===== src/rtl/wtc_7seg_arbiter_pkg.sv =====
// Shared types and widths for the 7-segment display arbiter.
// Nibble/mode widths match the wtc_7seg driver inputs.
package wtc_7seg_arbiter_pkg;

    localparam int NUM_W  = 4;
    localparam int MODE_W = 3;

    typedef enum logic {
        ST_IDLE,
        ST_SHOW
    } state_e;

endpackage


===== src/rtl/wtc_rr_pick.sv =====
// Combinational round-robin picker.
// Searches upward from (ptr_i + 1) mod N, skipping masked requesters.
module wtc_rr_pick #(
    parameter int N     = 4,
    parameter int PTR_W = 2
) (
    input  logic [N-1:0]     req_i,
    input  logic [N-1:0]     mask_i,
    input  logic [PTR_W-1:0] ptr_i,
    output logic [N-1:0]     grant_o,
    output logic [PTR_W-1:0] idx_o,
    output logic             valid_o
);

    logic [PTR_W:0]   sum;
    logic [PTR_W-1:0] cand;

    // First eligible requester after the pointer wins.
    always_comb begin
        grant_o = '0;
        idx_o   = '0;
        valid_o = 1'b0;
        sum     = '0;
        cand    = '0;
        for (int i = 1; i <= N; i++) begin
            sum = {1'b0, ptr_i} + (PTR_W+1)'(i);
            if (sum >= (PTR_W+1)'(N)) begin
                sum = sum - (PTR_W+1)'(N);
            end
            cand = sum[PTR_W-1:0];
            if (!valid_o && req_i[cand] && !mask_i[cand]) begin
                valid_o       = 1'b1;
                grant_o[cand] = 1'b1;
                idx_o         = cand;
            end
        end
    end

endmodule


===== src/rtl/wtc_7seg_arbiter.sv =====
// Time-shares one wtc_7seg driver among NUM_REQ requesters.
// Each grant latches its nibble/mode and holds it for DWELL_CYCLES clocks.
module wtc_7seg_arbiter
    import wtc_7seg_arbiter_pkg::*;
#(
    parameter int                NUM_REQ      = 4,
    parameter int                DWELL_CYCLES = 25000000,
    parameter logic [NUM_W-1:0]  IDLE_NUM     = 4'h0,
    parameter logic [MODE_W-1:0] IDLE_MODE    = 3'd0
) (
    input  logic                      i_Clk,
    input  logic                      i_Reset,
    input  logic [NUM_REQ-1:0]        i_Req,
    input  logic [NUM_W*NUM_REQ-1:0]  i_Num,
    input  logic [MODE_W*NUM_REQ-1:0] i_Mode,
    output logic [NUM_REQ-1:0]        o_Grant,
    output logic [NUM_REQ-1:0]        o_Done,
    output logic [NUM_W-1:0]          o_Binary_Num,
    output logic [MODE_W-1:0]         o_Mode,
    output logic                      o_Busy
);

    localparam int PTR_W = $clog2(NUM_REQ);
    localparam int CNT_W = $clog2(DWELL_CYCLES);
    localparam logic [CNT_W-1:0] CNT_LAST = CNT_W'(DWELL_CYCLES - 1);
    localparam logic [PTR_W-1:0] PTR_RST  = PTR_W'(NUM_REQ - 1);

    state_e              state_q, state_d;
    logic [CNT_W-1:0]    cnt_q, cnt_d;
    logic [NUM_REQ-1:0]  grant_q, grant_d;
    logic [NUM_REQ-1:0]  done_q, done_d;
    logic [NUM_W-1:0]    num_q, num_d;
    logic [MODE_W-1:0]   mode_q, mode_d;
    logic                busy_q, busy_d;
    logic [PTR_W-1:0]    idx_q, idx_d;
    logic [PTR_W-1:0]    ptr_q, ptr_d;

    logic                in_show;
    logic                finish;
    logic [NUM_REQ-1:0]  pick_mask;
    logic [PTR_W-1:0]    pick_ptr;
    logic [NUM_REQ-1:0]  pick_grant;
    logic [PTR_W-1:0]    pick_idx;
    logic                pick_valid;
    logic [NUM_W-1:0]    sel_num;
    logic [MODE_W-1:0]   sel_mode;

    // In SHOW the finishing owner is masked and the search starts after it.
    assign in_show   = (state_q == ST_SHOW);
    assign pick_mask = in_show ? grant_q : '0;
    assign pick_ptr  = in_show ? idx_q : ptr_q;

    wtc_rr_pick #(
        .N     (NUM_REQ),
        .PTR_W (PTR_W)
    ) u_pick (
        .req_i   (i_Req),
        .mask_i  (pick_mask),
        .ptr_i   (pick_ptr),
        .grant_o (pick_grant),
        .idx_o   (pick_idx),
        .valid_o (pick_valid)
    );

    // Select the winner's nibble and mode for latching.
    always_comb begin
        sel_num  = '0;
        sel_mode = '0;
        for (int k = 0; k < NUM_REQ; k++) begin
            if (pick_grant[k]) begin
                sel_num  = i_Num[k*NUM_W +: NUM_W];
                sel_mode = i_Mode[k*MODE_W +: MODE_W];
            end
        end
    end

    // Next-state: dwell counting, completion pulse and (re)arbitration.
    always_comb begin
        state_d = state_q;
        cnt_d   = cnt_q;
        grant_d = grant_q;
        done_d  = '0;
        num_d   = num_q;
        mode_d  = mode_q;
        busy_d  = busy_q;
        idx_d   = idx_q;
        ptr_d   = ptr_q;
        finish  = 1'b0;
        unique case (state_q)
            ST_IDLE: begin
                cnt_d = '0;
            end
            ST_SHOW: begin
                if (cnt_q == CNT_LAST) begin
                    finish = 1'b1;
                    done_d = grant_q;
                    ptr_d  = idx_q;
                end else begin
                    cnt_d = cnt_q + 1'b1;
                end
            end
            default: begin
                state_d = ST_IDLE;
            end
        endcase
        if (!in_show || finish) begin
            cnt_d = '0;
            if (pick_valid) begin
                state_d = ST_SHOW;
                grant_d = pick_grant;
                idx_d   = pick_idx;
                num_d   = sel_num;
                mode_d  = sel_mode;
                busy_d  = 1'b1;
            end else begin
                state_d = ST_IDLE;
                grant_d = '0;
                num_d   = IDLE_NUM;
                mode_d  = IDLE_MODE;
                busy_d  = 1'b0;
            end
        end
    end

    // State register; reset aborts any grant without a done pulse.
    always_ff @(posedge i_Clk) begin
        if (i_Reset) begin
            state_q <= ST_IDLE;
            cnt_q   <= '0;
            grant_q <= '0;
            done_q  <= '0;
            num_q   <= IDLE_NUM;
            mode_q  <= IDLE_MODE;
            busy_q  <= 1'b0;
            idx_q   <= '0;
            ptr_q   <= PTR_RST;
        end else begin
            state_q <= state_d;
            cnt_q   <= cnt_d;
            grant_q <= grant_d;
            done_q  <= done_d;
            num_q   <= num_d;
            mode_q  <= mode_d;
            busy_q  <= busy_d;
            idx_q   <= idx_d;
            ptr_q   <= ptr_d;
        end
    end

    assign o_Grant      = grant_q;
    assign o_Done       = done_q;
    assign o_Binary_Num = num_q;
    assign o_Mode       = mode_q;
    assign o_Busy       = busy_q;

endmodule


===== config.mk =====
export PLATFORM = asap7
export DESIGN_NAME = wtc_7seg_arbiter
export DESIGN_NICKNAME = d
export VERILOG_FILES = /design/src/rtl/wtc_7seg_arbiter_pkg.sv /design/src/rtl/wtc_rr_pick.sv /design/src/rtl/wtc_7seg_arbiter.sv
export SDC_FILE = /design/constraint.sdc
export NUM_CORES = 1
export LEC_CHECK = 0
export BUFFER_PORTS_ARGS = -buffer_cell BUFx2_ASAP7_75t_R
export CAP_MARGIN = 20
export CORE_MARGIN = 1
export CORE_UTILIZATION = 31
export CORNER = WC
export DETAILED_ROUTE_END_ITERATION = 8
export PLACE_DENSITY = 0.55
export REMOVE_ABC_BUFFERS = 1
export SYNTH_ARGS = -nofsm -noshare
export SYNTH_HDL_FRONTEND = slang
export SYNTH_SLANG_ARGS = --single-unit

===== constraint.sdc =====
# times in ps, capacitances in fF
create_clock -name i_Clk -period 620 [get_ports i_Clk]
set_input_delay 31 -clock i_Clk [delete_from_list [all_inputs] [get_ports i_Clk]]
set_output_delay 31 -clock i_Clk [all_outputs]
set_load 1 [all_outputs]

# Word-level counts from Yosys, hierarchy flattened
# Index checks and enable logic that the tools add are counted.
# totals
n_memories	0
romBits	0
latchBits	0
reg_bits	45
ram_bits	0
elab_cells	118
# classes
order_cmp	12
n_addsub	9
n_eq_ne	2
shift	0
multipliers	0
muxes	58
bitwise_logic	5
div_mod_pow	0
reduce_logical	24
# ops
cell	count
$pmux W25 S2	1
$mux W4	11
$add A25 B1 Y25 const B	1
$eq A25 B25 Y1 const B	1
$mux W25	1
$mux W1	19
$mux W2	9
$bmux W1 S2	8
$mux W3	5
$ge A3 B3 Y1 const B	4
$lt A2 B3 Y1 const B	4
$or A4 B4 Y4	3
$logic_and A1 B1 Y1	11
$demux W1 S2	4
$ge A2 B1 Y1 const B	4
$logic_not A1 Y1	8
$sub A2 B1 Y2 const B	4
$add A2 B2 Y3 const B	2
$reduce_and A2 Y1	2
$add A2 B1 Y3 const B	1
$add A2 B3 Y3 const B	1
$reduce_or A3 Y1	1
$ne A2 B2 Y1 const B	1
$not A1 Y1	2
other kinds (2)	2

# Longest topological paths before layout
# Gate-level depths: netlist of the first run.
# depth
depth_word	26
mapped_depth	10
depth_no_buf	8

# Hierarchy
# Synthesis of the first run repeated with hierarchy kept, for this count alone.
# hier_totals
cells_unflattened	281
hier_area_um2	35.794
# modules_own_cells
mod	area_each_um2	instances	cells_per_inst
wtc_7seg_arbiter	31.434	1	236
wtc_rr_pick	4.359	1	45

# Least setup slack after synthesis of the first run
# Ideal clock, no wire load.
# synth_timing
kind	register to register
startpoint	reg cnt_q[0]
endpoint	reg cnt_q[23]
stages_incl_launch_ff	9
arrival_time_ps	643.4
n_path_buf	0
slack_ps	-51.6
path_cell_list	DFFHQNx1 > OR5x1 > OR5x1 > OR3x1 > OR5x1 > OR2x2 > OR4x1 > XOR2x2 > AND2x2
# synth_between
elab_chain_len	5
elab_cells_between_ends	9
classes_between	add/sub (1); eq/ne (2); mux (4); reduce/logical (2)
# synth_rtl
element	line	rtl
from (decl)	wtc_7seg_arbiter.sv:29	logic [CNT_W-1:0] cnt_q, cnt_d;
from (signal assigned)	wtc_7seg_arbiter.sv:139	cnt_q <= cnt_d;
branches (longest 5 deep; another with $add A25 B1 Y25)	n/a	
# Several ways; the timed one is not identified. The select of a mux whose other input is x is not followed.
# A chain may end at the register's enable or synchronous reset.

# Worst setup path in the final report of the first run
# layout_timing
startpoint	reg cnt_q[4]
endpoint	reg cnt_q[23]
# The elaborated chain is that of the path after synthesis.

==> results.md, run 1 <==
- Status: finished clean
- Initial core utilization: 31.6%
- WP data arrival: 661 ps
- Syn Area/Cell: 0.128 um2
- Seq. cell area: 13.1 um2
- GPL Wtd Cong: 0.546
- Clock skew: 5.85 ps
- Total core area: 117 um2
- Worst-Margin Slew: 166 ps
- Clock Sinks: 45
- Rows: 40
- Detailed placement HPWL: 590 um
- Top cells by area, synth: DFFHQNx1 35%, NAND2x1 6.6%, OA21x2 6.6%, AND3x1 5.9%, AO21x1 5.2%
- Synth-to-layout area growth: 19.0%
- Fraction of layout cells with a size suffix above 1: 41.5%
- Nets@finish: 386
- Synthesis-stage register bit count: 45
- Fin cells: 432
- Top post-synthesis cells by count: 45 x DFFHQNx1, 30 x INVx1, 28 x NAND2x1
- N_diodes: 0
- Synth async-reset ratio: 0%
- Fillers: 608
- Tot Pwr: 0.173 mW
- Drt pass-1 iters: 4
- Worst-path clk slew: 38 ps
- CTS H-tree depth: 2
- Die area: 167 um2
- RSZ-0062 raised after global routing: no
- Setup violators final: 0
- Root Buffer: BUFx4
- Ys flop type: DFFHQNx1
- Pre-CTS setup slack: 21.6 ps
- Largest net degree at the start of global routing: 22
- Static Leak: 497 nW
- Worst-Skew Late Latency: 82 ps
- Number of global-route vias before repair: 2639
- Die H: 12.9 um
- CTS tree: done
- Final Slew Violations: 0
- Via-per-instance ratio: 6.48
- Setup WS post-layout: 21.9 ps
- Class of the worst hold path: in -> reg
- Slew margin rel.: 48.0%
- Register area share after synthesis: 35.4%
- Synth Warn #: 1
- Post-synth cell types: 32
- Avg WL per Cell: 1.73 um
- Residual overflow from global routing: 0
- GRT Total Usage: 5.60%
- Post-cts sizing count: 0
- CP Data Required Time: 683 ps
- Syn Inst Count: 290
- Top-Level Pins: 50
- Fin crit share: 96.5%
- Area leader, netlist: DFFHQNx1
- Cells after DPL: 424
- Critical path fanouts, max: 4
- Synth top area share: 35.4%
- CTS Buffer Depth: 2
- Pwr dens: 3920 nW/um2
- Final Hold Fails: 0
- Finished Core Util: 37.6%
- Critical Path Sink Type: flip-flop
- I/O Buffers: 49
- First-pass GRT wire length: 1220 um
- Mapped Area: 37.0 um2
- Max Cap Violations: 0
- Fmax: 1670 MHz
- Final min period: 598 ps
- Antenna-violating nets left: 0
- DR vias: 2800
- Multi-input logic area: 21.8 um2
- Die X: 12.9 um
- Num CTS Buffers: 5
- CP Launch Type: flip-flop
- Crit path kind: reg -> reg
- Residual DRC: 0
- Final WL: 747 um
- Count leader, synth: DFFHQNx1
- DRT iter0 DRCs: 36
- Max VDD drop: 1.12 mV
cell families after synthesis:
logic type / share of synthesized area (%)
AO/OA/AOI/OAI: 29.0
XOR/XNOR: 1.73
buffers and inverters: 5.71
flip-flops: 35.4
AND/OR/NAND/NOR: 28.1
worst paths after layout:
check	start	endpoint	slack (ps)	depth (start not counted)
worst max register to register	cnt_q[4]$_SDFFE_PP0P_	cnt_q[23]$_SDFFE_PP0P_	22	8
worst min register to register	o_Grant[0]$_SDFFE_PP0P_	o_Done[0]$_SDFF_PP0_	89	1
worst min-delay path	i_Reset	idx_q[1]$_SDFFE_PP0P_	3	3
worst max-delay path	cnt_q[4]$_SDFFE_PP0P_	cnt_q[23]$_SDFFE_PP0P_	22	8
cells in the final DEF (no fill, tap or decap), types with 2 or more instances in the layout:
cell      synthesis  layout
OA22x2            3       3
DFFHQNx1         45      45
OA221x2           2       2
AOI21x1           5       5
OA31x2            3       3
OR4x1             2       2
NAND2x1          28      28
NOR2x1            8       8
AND4x1            6       6
OR3x1            13      13
AO31x2            2       2
BUFx4             0       5
OA21x2           24      24
AO221x1           2       2
XOR2x2            3       3
OAI21x1           8       8
OR2x2            15      15
AO222x2           7       7
OR5x1             6       6
AND3x1           25      25
OA211x2           2       2
BUFx2            11      67
AO21x1           22      22
AO211x2           2       2
INVx1            30      30
AND2x2            9       9
power breakdown:
group | internal (mW) | switching (mW)
Sequential | 0.0729 | 0.00238
Combinational | 0.0306 | 0.0315
Clock | 0.0149 | 0.0200
Total | 0.118 | 0.0539
registers in the layout, indices dropped and copies added (netlist names):
| signal | flops |
|---|---|
| idx_q | 2 |
| o_Mode | 3 |
| o_Done | 4 |
| ptr_q | 2 |
| o_Grant | 4 |
| cnt_q | 25 |
| o_Busy | 1 |
| o_Binary_Num | 4 |
critical path: stages (launching register included):
cell and delay (ps):
DFFHQNx1 83, OR5x1 80, OR5x1 76, OR3x1 51
OR5x1 79, OR2x2 48, OR4x1 78, XOR2x2 58
AND2x2 28
timing repair:
action	in CTS	in global routing
setup buffers	0	0
hold buffers	1	0
hold endpoints to repair	4	0
final cells by class:
class                   count  share of cell area (%)
flip-flops and latches     45                    29.8
inverters                  30                    2.98
clock buffers               7                    1.59
repair buffers             66                    10.9
multi-input cells         204                    49.4
well taps                  80                    5.29
per-stage QoR:
step	TNS (ps)	instance area [um2]	hold slack (ps)
finish	0	44.1	3.24
global route	0	44.1	3.69
CTS	0	44.1	3.65
detailed placement	0	43.3	74.4
global placement	0	43.3	73.4
floorplan	-318	36.2	27.5
per-layer routing:
metal / wire length [um] / part of all wire, % / GRT usage [%] / vias to the layer above
M4: 90 / 12 / 3.75 / 15
M5: 13 / 1.7 / 1.19 / 0
M2: 313 / 42 / 12.5 / 1506
M7: 0 / 0 / 0 / -
M6: 0 / 0 / 0 / 0
M1: - / - / - / 1158
M3: 330 / 44 / 10.1 / 121
Note: power is estimated with default switching activity, not from simulation.
==> run 2: changes to the inputs <==
--- a/config.mk
+++ b/config.mk
@@ -11,7 +11,7 @@
 export CORE_UTILIZATION = 31
 export CORNER = WC
 export DETAILED_ROUTE_END_ITERATION = 8
-export PLACE_DENSITY = 0.55
+export PLACE_DENSITY = 0.53
 export REMOVE_ABC_BUFFERS = 1
 export SYNTH_ARGS = -nofsm -noshare
 export SYNTH_HDL_FRONTEND = slang
==> constraint.sdc (replaced) <==
# times in ps, capacitances in fF
create_clock -name i_Clk -period 638 [get_ports i_Clk]
set_input_delay 31.9 -clock i_Clk [delete_from_list [all_inputs] [get_ports i_Clk]]
set_output_delay 31.9 -clock i_Clk [all_outputs]
set_load 1 [all_outputs]
==> results.md, run 2 (synthesis gave the netlist of run 1 again) <==
- Worst-path clk slew: 40 ps (was 38 ps)
- N_diodes: 0 (unchanged)
- Nets@finish: 385 (was 386)
- Fmax: 1640 MHz (was 1670 MHz)
- Setup total negative slack: 0 ps (unchanged)
- Residual overflow from global routing: 0 (unchanged)
- Detailed placement HPWL: 593 um (was 590 um)
- Initial core utilization: 31.6% (unchanged)
- Clock Sinks: 45 (unchanged)
- Class of the worst hold path: in -> reg (unchanged)
- Critical Path Sink Type: flip-flop (unchanged)
- Via-per-instance ratio: 6.47 (was 6.48)
- Worst-Margin Slew: 169 ps (was 166 ps)
- Max VDD drop: 1.26 mV (was 1.12 mV)
- Antenna-violating nets left: 0 (unchanged)
- First-pass GRT wire length: 1260 um (was 1220 um)
- M3 wire length: 334 um (was 330 um)
- Final WL: 764 um (was 747 um)
- Fin crit share: 95.6% (was 96.5%)
- GRT Total Usage: 5.74% (was 5.60%)
- Fin cells: 432 (unchanged)
- P_int: 0.121 mW (was 0.118 mW)
- Static Leak: 501 nW (was 497 nW)
- CP Data Required Time: 701 ps (was 683 ps)
- P_sw: 0.0538 mW (was 0.0539 mW)
- DR WL M4: 91 um (was 90 um)
- Max Cap Violations: 0 (unchanged)
- Commonest non-fill, non-tap cells in the layout: 65 x BUFx2, 45 x DFFHQNx1, 30 x INVx1, 28 x NAND2x1, 25 x AND3x1 (was 67 x BUFx2, 45 x DFFHQNx1, 30 x INVx1, 28 x NAND2x1, 25 x AND3x1)
- Top-Level Pins: 50 (unchanged)
- CP Launch Type: flip-flop (unchanged)
- Clock power frac: 23.7% (was 20.3%)
- Final min period: 610 ps (was 598 ps)
- Part of the power in registers: 41.7% (was 43.6%)
- Avg WL per Cell: 1.77 um (was 1.73 um)
- Largest net degree at the start of global routing: 22 (unchanged)
- Root Buffer: BUFx4 (unchanged)
- Comb power frac: 34.6% (was 36.1%)
- Setup violators final: 0 (unchanged)
- Num CTS Buffers: 5 (unchanged)
- CTS Buffer Depth: 2 (unchanged)
- Max reg flops: 25 (unchanged)
- Pwr dens: 3960 nW/um2 (was 3920 nW/um2)
- Wl on M2: 325 um (was 313 um)
- Final non-filler cell area: 44.2 um2 (was 44.1 um2)
- RSZ-0062 raised after global routing: no (unchanged)
- GPL Wtd Cong: 0.549 (was 0.546)
- CTS H-tree depth: 2 (unchanged)
- Die area: 167 um2 (unchanged)
- Residual DRC: 0 (unchanged)
- Number of global-route vias before repair: 2631 (was 2639)
- Final Slew Violations: 0 (unchanged)
- Critical path fanouts, max: 4 (unchanged)
- Synth-to-layout area growth: 19.5% (was 19.0%)
- DRT iter0 DRCs: 64 (was 36)
- DR vias: 2793 (was 2800)
- Die X: 12.9 um (unchanged)
- Post-CTS Setup Inserts: 0 (unchanged)
- Final Hold Fails: 0 (unchanged)
- Clock skew: 5.31 ps (was 5.85 ps)
- I/O Buffers: 49 (unchanged)
- Slew margin rel.: 47.0% (was 48.0%)
- Fraction of layout cells with a size suffix above 1: 41.5% (unchanged)
- Commonest non-fill, non-tap cell in the layout: BUFx2 (unchanged)
- Crit path kind: reg -> reg (unchanged)
- WP data arrival: 673 ps (was 661 ps)
- Rows: 40 (unchanged)
- CTS tree: done (unchanged)
- Largest reg by FF count: cnt_q (unchanged)
- Placed cell area: 43.2 um2 (was 43.3 um2)
- Total core area: 117 um2 (unchanged)
- Drt pass-1 iters: 2 (was 4)
- Worst-Skew Late Latency: 82 ps (about the same)
- Switching part of the total: 30.7% (was 31.2%)
- Cells after DPL: 423 (was 424)
- Die H: 12.9 um (unchanged)
- Status: finished clean (unchanged)
[run 2: area by class of cell]
type                    count  area, um2
fillers                   588       73.0
multi-input cells         204       21.8
flip-flops and latches     45       13.1
repair buffers             65       4.74
well taps                  80       2.33
inverters                  30       1.31
clock buffers               8      0.948
[run 2: worst paths after layout]
path                            slack, ps  cells after the start                endpoint               startpoint
worst max register to register         28                      8  cnt_q[23]$_SDFFE_PP0P_    cnt_q[4]$_SDFFE_PP0P_
worst min-delay path                    1                      3   idx_q[1]$_SDFFE_PP0P_                  i_Reset
worst min register to register         90                      1    o_Done[3]$_SDFF_PP0_  o_Grant[3]$_SDFFE_PP0P_
worst max-delay path                   28                      8  cnt_q[23]$_SDFFE_PP0P_    cnt_q[4]$_SDFFE_PP0P_
[run 2: routing by layer]
layer	share of wire [%]	global-route usage (%)	vias to the layer above
M6	0	0	0
M1	-	-	1157
M7	0	0	-
M2	43	13.4	1490
M5	1.6	1.22	0
M4	12	3.58	15
M3	44	10.1	131
[run 2: what timing repair did]
item	CTS	global route
hold buffers	1	0
gates resized for setup	0	0
endpoints found under the hold margin	4	0
[run 2: critical path: stages, from the launching register on]
cell      delay, ps
DFFHQNx1         92
OR5x1            82
OR5x1            77
OR3x1            51
OR5x1            78
OR2x2            47
OR4x1            78
XOR2x2           58
AND2x2           27
[run 2: metrics by stage]
stage	utilization, %	power [mW]	setup slack (ps)	hold WS [ps]
after floorplan	-	0.123	-34.1	28.4
after global placement	36.9	0.137	34.9	74.1
after detailed placement	36.9	0.137	30.6	75.1
after CTS	37.7	0.176	27.2	1.37
after global routing	37.7	0.182	11.4	3.11
final	37.7	0.175	28.1	1.31
[run 2: power groups by stage]
stage | logic [mW] | registers [mW] | clock network, mW
2_1_floorplan | 0.0470 | 0.0764 | 0
3_3_place_gp | 0.0607 | 0.0759 | 0
3_5_place_dp | 0.0606 | 0.0760 | 0
4_1_cts | 0.0609 | 0.0732 | 0.0422
5_1_grt | 0.0640 | 0.0733 | 0.0443
6_report | 0.0607 | 0.0732 | 0.0415
==> run 3: changes to the inputs <==
--- a/config.mk
+++ b/config.mk
@@ -15,4 +15,6 @@
 export REMOVE_ABC_BUFFERS = 1
 export SYNTH_ARGS = -nofsm -noshare
 export SYNTH_HDL_FRONTEND = slang
+export SYNTH_HIERARCHICAL = 1
+export SYNTH_MINIMUM_KEEP_SIZE = 0
 export SYNTH_SLANG_ARGS = --single-unit
==> constraint.sdc (replaced) <==
# times in ps, capacitances in fF
create_clock -name i_Clk -period 700 [get_ports i_Clk]
set_input_delay 35 -clock i_Clk [delete_from_list [all_inputs] [get_ports i_Clk]]
set_output_delay 35 -clock i_Clk [all_outputs]
set_load 1 [all_outputs]
==> results.md, run 3 <==
- Status: finished clean (unchanged)
- DR vias: 2613 (was 2793)
- Final non-filler cell area: 41.9 um2 (was 44.2 um2)
- DRT iter0 DRCs: 72 (was 64)
- Setup total negative slack: 0 ps (unchanged)
- Residual overflow from global routing: 0 (unchanged)
- Synthesis-stage register bit count: 45 (unchanged)
- Count leader, synth: DFFHQNx1 (unchanged)
- Drt pass-1 iters: 4 (was 2)
- Final WL: 725 um (was 764 um)
- Post-synth cell types: 30 (was 32)
- CP Launch Type: flip-flop (unchanged)
- Worst reg2reg setup slack: 104 ps (was 28 ps)
- Num CTS Buffers: 5 (unchanged)
- Max reg flops: 25 (unchanged)
- CTS tree: done (unchanged)
- Max incr delay on CP: 136 ps (was 92 ps)
- Cts-stage hold buffer count: 8 (was 1)
- Die X: 12.7 um (was 12.9 um)
- Initial core utilization: 31.8% (was 31.6%)
- Top-Level Pins: 50 (unchanged)
- Critical path, cell by cell: NOR2x1 > INVx1 > AO22x1 > OR3x1 > INVx1 > OR4x1 > OA31x2 > OR2x2 > OAI22x1 (was OR5x1 > OR5x1 > OR3x1 > OR5x1 > OR2x2 > OR4x1 > XOR2x2 > AND2x2)
- Residual DRC: 0 (unchanged)
- Antenna-violating nets left: 0 (unchanged)
- CTS Buffer Depth: 2 (unchanged)
- RSZ-0062 raised after global routing: no (unchanged)
- Setup violators final: 0 (unchanged)
- Fin crit share: 85.1% (was 95.6%)
- GPL Wtd Cong: 0.535 (was 0.549)
- Synth async-reset ratio: 0% (unchanged)
- Pwr dens: 3030 nW/um2 (was 3960 nW/um2)
- Final Hold Fails: 0 (unchanged)
- Mapped Area: 35.8 um2 (was 37.0 um2)
- CP max stage cell: DFFHQNx1 (unchanged)
- Worst-Margin Slew: 150 ps (was 169 ps)
- Nets@finish: 369 (was 385)
- I/O Buffers: 49 (unchanged)
- Fraction of layout cells with a size suffix above 1: 32.1% (was 41.5%)
- Fin cells: 414 (was 432)
- Worst-path clk slew: 39 ps (was 40 ps)
- Register area share after synthesis: 36.7% (was 35.4%)
- GRT Total Usage: 5.54% (was 5.74%)
- Cell mode on critical path: INVx1 (was OR5x1)
- Worst hold margin: 5.09 ps (was 1.31 ps)
- N_diodes: 0 (unchanged)
- Crit path kind: reg -> reg (unchanged)
- Largest reg by FF count: cnt_q (unchanged)
- Class of the worst hold path: in -> reg (unchanged)
- Fillers: 536 (was 588)
- Final Slew Violations: 0 (unchanged)
- CTS H-tree depth: 2 (unchanged)
- Syn Area/Cell: 0.127 um2 (was 0.128 um2)
- Post-cts sizing count: 0 (unchanged)
- Fmax: 1680 MHz (was 1640 MHz)
- Critical Path Sink Type: flip-flop (unchanged)
- Commonest non-fill, non-tap cells in the layout: 61 x BUFx2, 45 x DFFHQNx1, 36 x INVx1, 26 x NAND2x1, 26 x AND3x1 (was 65 x BUFx2, 45 x DFFHQNx1, 30 x INVx1, 28 x NAND2x1, 25 x AND3x1)
- Avg WL per Cell: 1.75 um (was 1.77 um)
- Synth Warn #: 33 (was 1)
- CP Data Required Time: 760 ps (was 701 ps)
- Multi-input logic area: 19.8 um2 (was 21.8 um2)
- Final min period: 596 ps (was 610 ps)
- Area leader, netlist: DFFHQNx1 (unchanged)
- Number of global-route vias before repair: 2442 (was 2631)
- Critical path fanouts, max: 9 (was 4)
- Slew margin rel.: 53.3% (was 47.0%)
- Largest net degree at the start of global routing: 22 (unchanged)
- Synth top area share: 36.7% (was 35.4%)
- Syn Inst Count: 281 (was 290)
- Rows: 39 (was 40)
- Cells after DPL: 398 (was 423)
- Seq. cell area: 13.1 um2 (unchanged)
- Commonest non-fill, non-tap cell in the layout: BUFx2 (unchanged)
- Detailed placement HPWL: 549 um (was 593 um)
- Root Buffer: BUFx4 (unchanged)
- Ys flop type: DFFHQNx1 (unchanged)
- Die H: 12.7 um (was 12.9 um)
- Post-CTS Setup Inserts: 0 (unchanged)
- Top cells by area, synth: DFFHQNx1 37%, AND3x1 6.4%, NAND2x1 6.4%, INVx1 4.4%, OAI22x1 4.1% (was DFFHQNx1 35%, NAND2x1 6.6%, OA21x2 6.6%, AND3x1 5.9%, AO21x1 5.2%)
- Static Leak: 479 nW (was 501 nW)
- Max Cap Violations: 0 (unchanged)
- Clock skew: 5.26 ps (was 5.31 ps)
- Placed cell area: 40.5 um2 (was 43.2 um2)
- Tot Pwr: 0.127 mW (was 0.175 mW)
- Worst-Skew Late Latency: 84 ps (was 82 ps)
- Total core area: 113 um2 (was 117 um2)
- Max VDD drop: 1.10 mV (was 1.26 mV)
- Top post-synthesis cells by count: 45 x DFFHQNx1, 36 x INVx1, 26 x AND3x1, 26 x NAND2x1, 14 x OR3x1 (was 45 x DFFHQNx1, 30 x INVx1, 28 x NAND2x1)
- Clock Sinks: 45 (unchanged)
- Via-per-instance ratio: 6.31 (was 6.47)
- WP data arrival: 656 ps (was 673 ps)
- First-pass GRT wire length: 1160 um (was 1260 um)
- Synth-to-layout area growth: 17.1% (was 19.5%)
- Die area: 162 um2 (was 167 um2)
run 3: cell count changes in the layout (fill, tap and decap cells not counted), sizes merged, moves of 6 or more:
cell,before,now
OAI22,1,10
BUF,73,67
AOI22,0,8
INV,30,37
OA21,24,9
AO222,7,0
OR2,15,7
AO21,22,11
OR4,2,13
AO221,2,8
run 3: report_power, final:
group	total, mW	switching, mW	internal (mW)	leakage (nW)
clock	0.0334	0.0197	0.0137	12.1
sequential	0.0645	0.00197	0.0624	117
combinational	0.0291	0.0146	0.0141	349
run 3: final timing paths:
path / from / to / cells past startpoint
max: o_Busy$_SDFFE_PP0P_ / o_Binary_Num[2]$_SDFFE_PP0P_ / 9
min: i_Num[15] / o_Binary_Num[3]$_SDFFE_PP0P_ / 4
max reg2reg: o_Busy$_SDFFE_PP0P_ / o_Binary_Num[2]$_SDFFE_PP0P_ / 9
min reg2reg: o_Binary_Num[3]$_SDFFE_PP0P_ / o_Binary_Num[3]$_SDFFE_PP0P_ / 1
run 3: area by class of cell:
class / instances / share of cell area, %
sequential: 45 / 31.3
timing repair buffer: 60 / 10.4
clock buffer: 7 / 1.67
inverter: 36 / 3.76
tap: 78 / 5.43
multi-input combinational: 187 / 47.2
clock inverter: 1 / 0.174
run 3: kinds of logic (layout without fill, tap and decap cells):
group	count (synthesis)	in the layout	share of synthesized area, %
AND/OR/NAND/NOR	114	114	29.1
AO/OA/AOI/OAI	66	66	23.1
buffers and inverters	49	104	8.07
flip-flops	45	45	36.7
XOR/XNOR	7	7	3.14
run 3: per-stage QoR:
stage                     setup slack [ps]  util (%)
after floorplan                        127         -
after global placement                 123      36.0
after detailed placement               113      36.0
after CTS                              104      37.2
after global routing                  80.0      37.2
final                                  104      37.2
run 3: critical path: cells and delay by family, from the launching register on:
| kind | cells | cell delay [ps] |
|---|---|---|
| and+or+nand+nor | 4 | 232 |
| AOI/OAI and AO/OA | 3 | 139 |
| DFF | 1 | 136 |
| buffers and inverters | 2 | 61 |
run 3: routing by layer:
| layer | track usage, % | wire, um | up-vias |
|---|---|---|---|
| M1 | - | - | 1094 |
| M2 | 13.7 | 323 | 1375 |
| M3 | 9.49 | 313 | 112 |
| M5 | 2.41 | 33 | 0 |
| M6 | 0 | 0 | 0 |
| M7 | 0 | 0 | - |
| M4 | 1.82 | 55 | 32 |
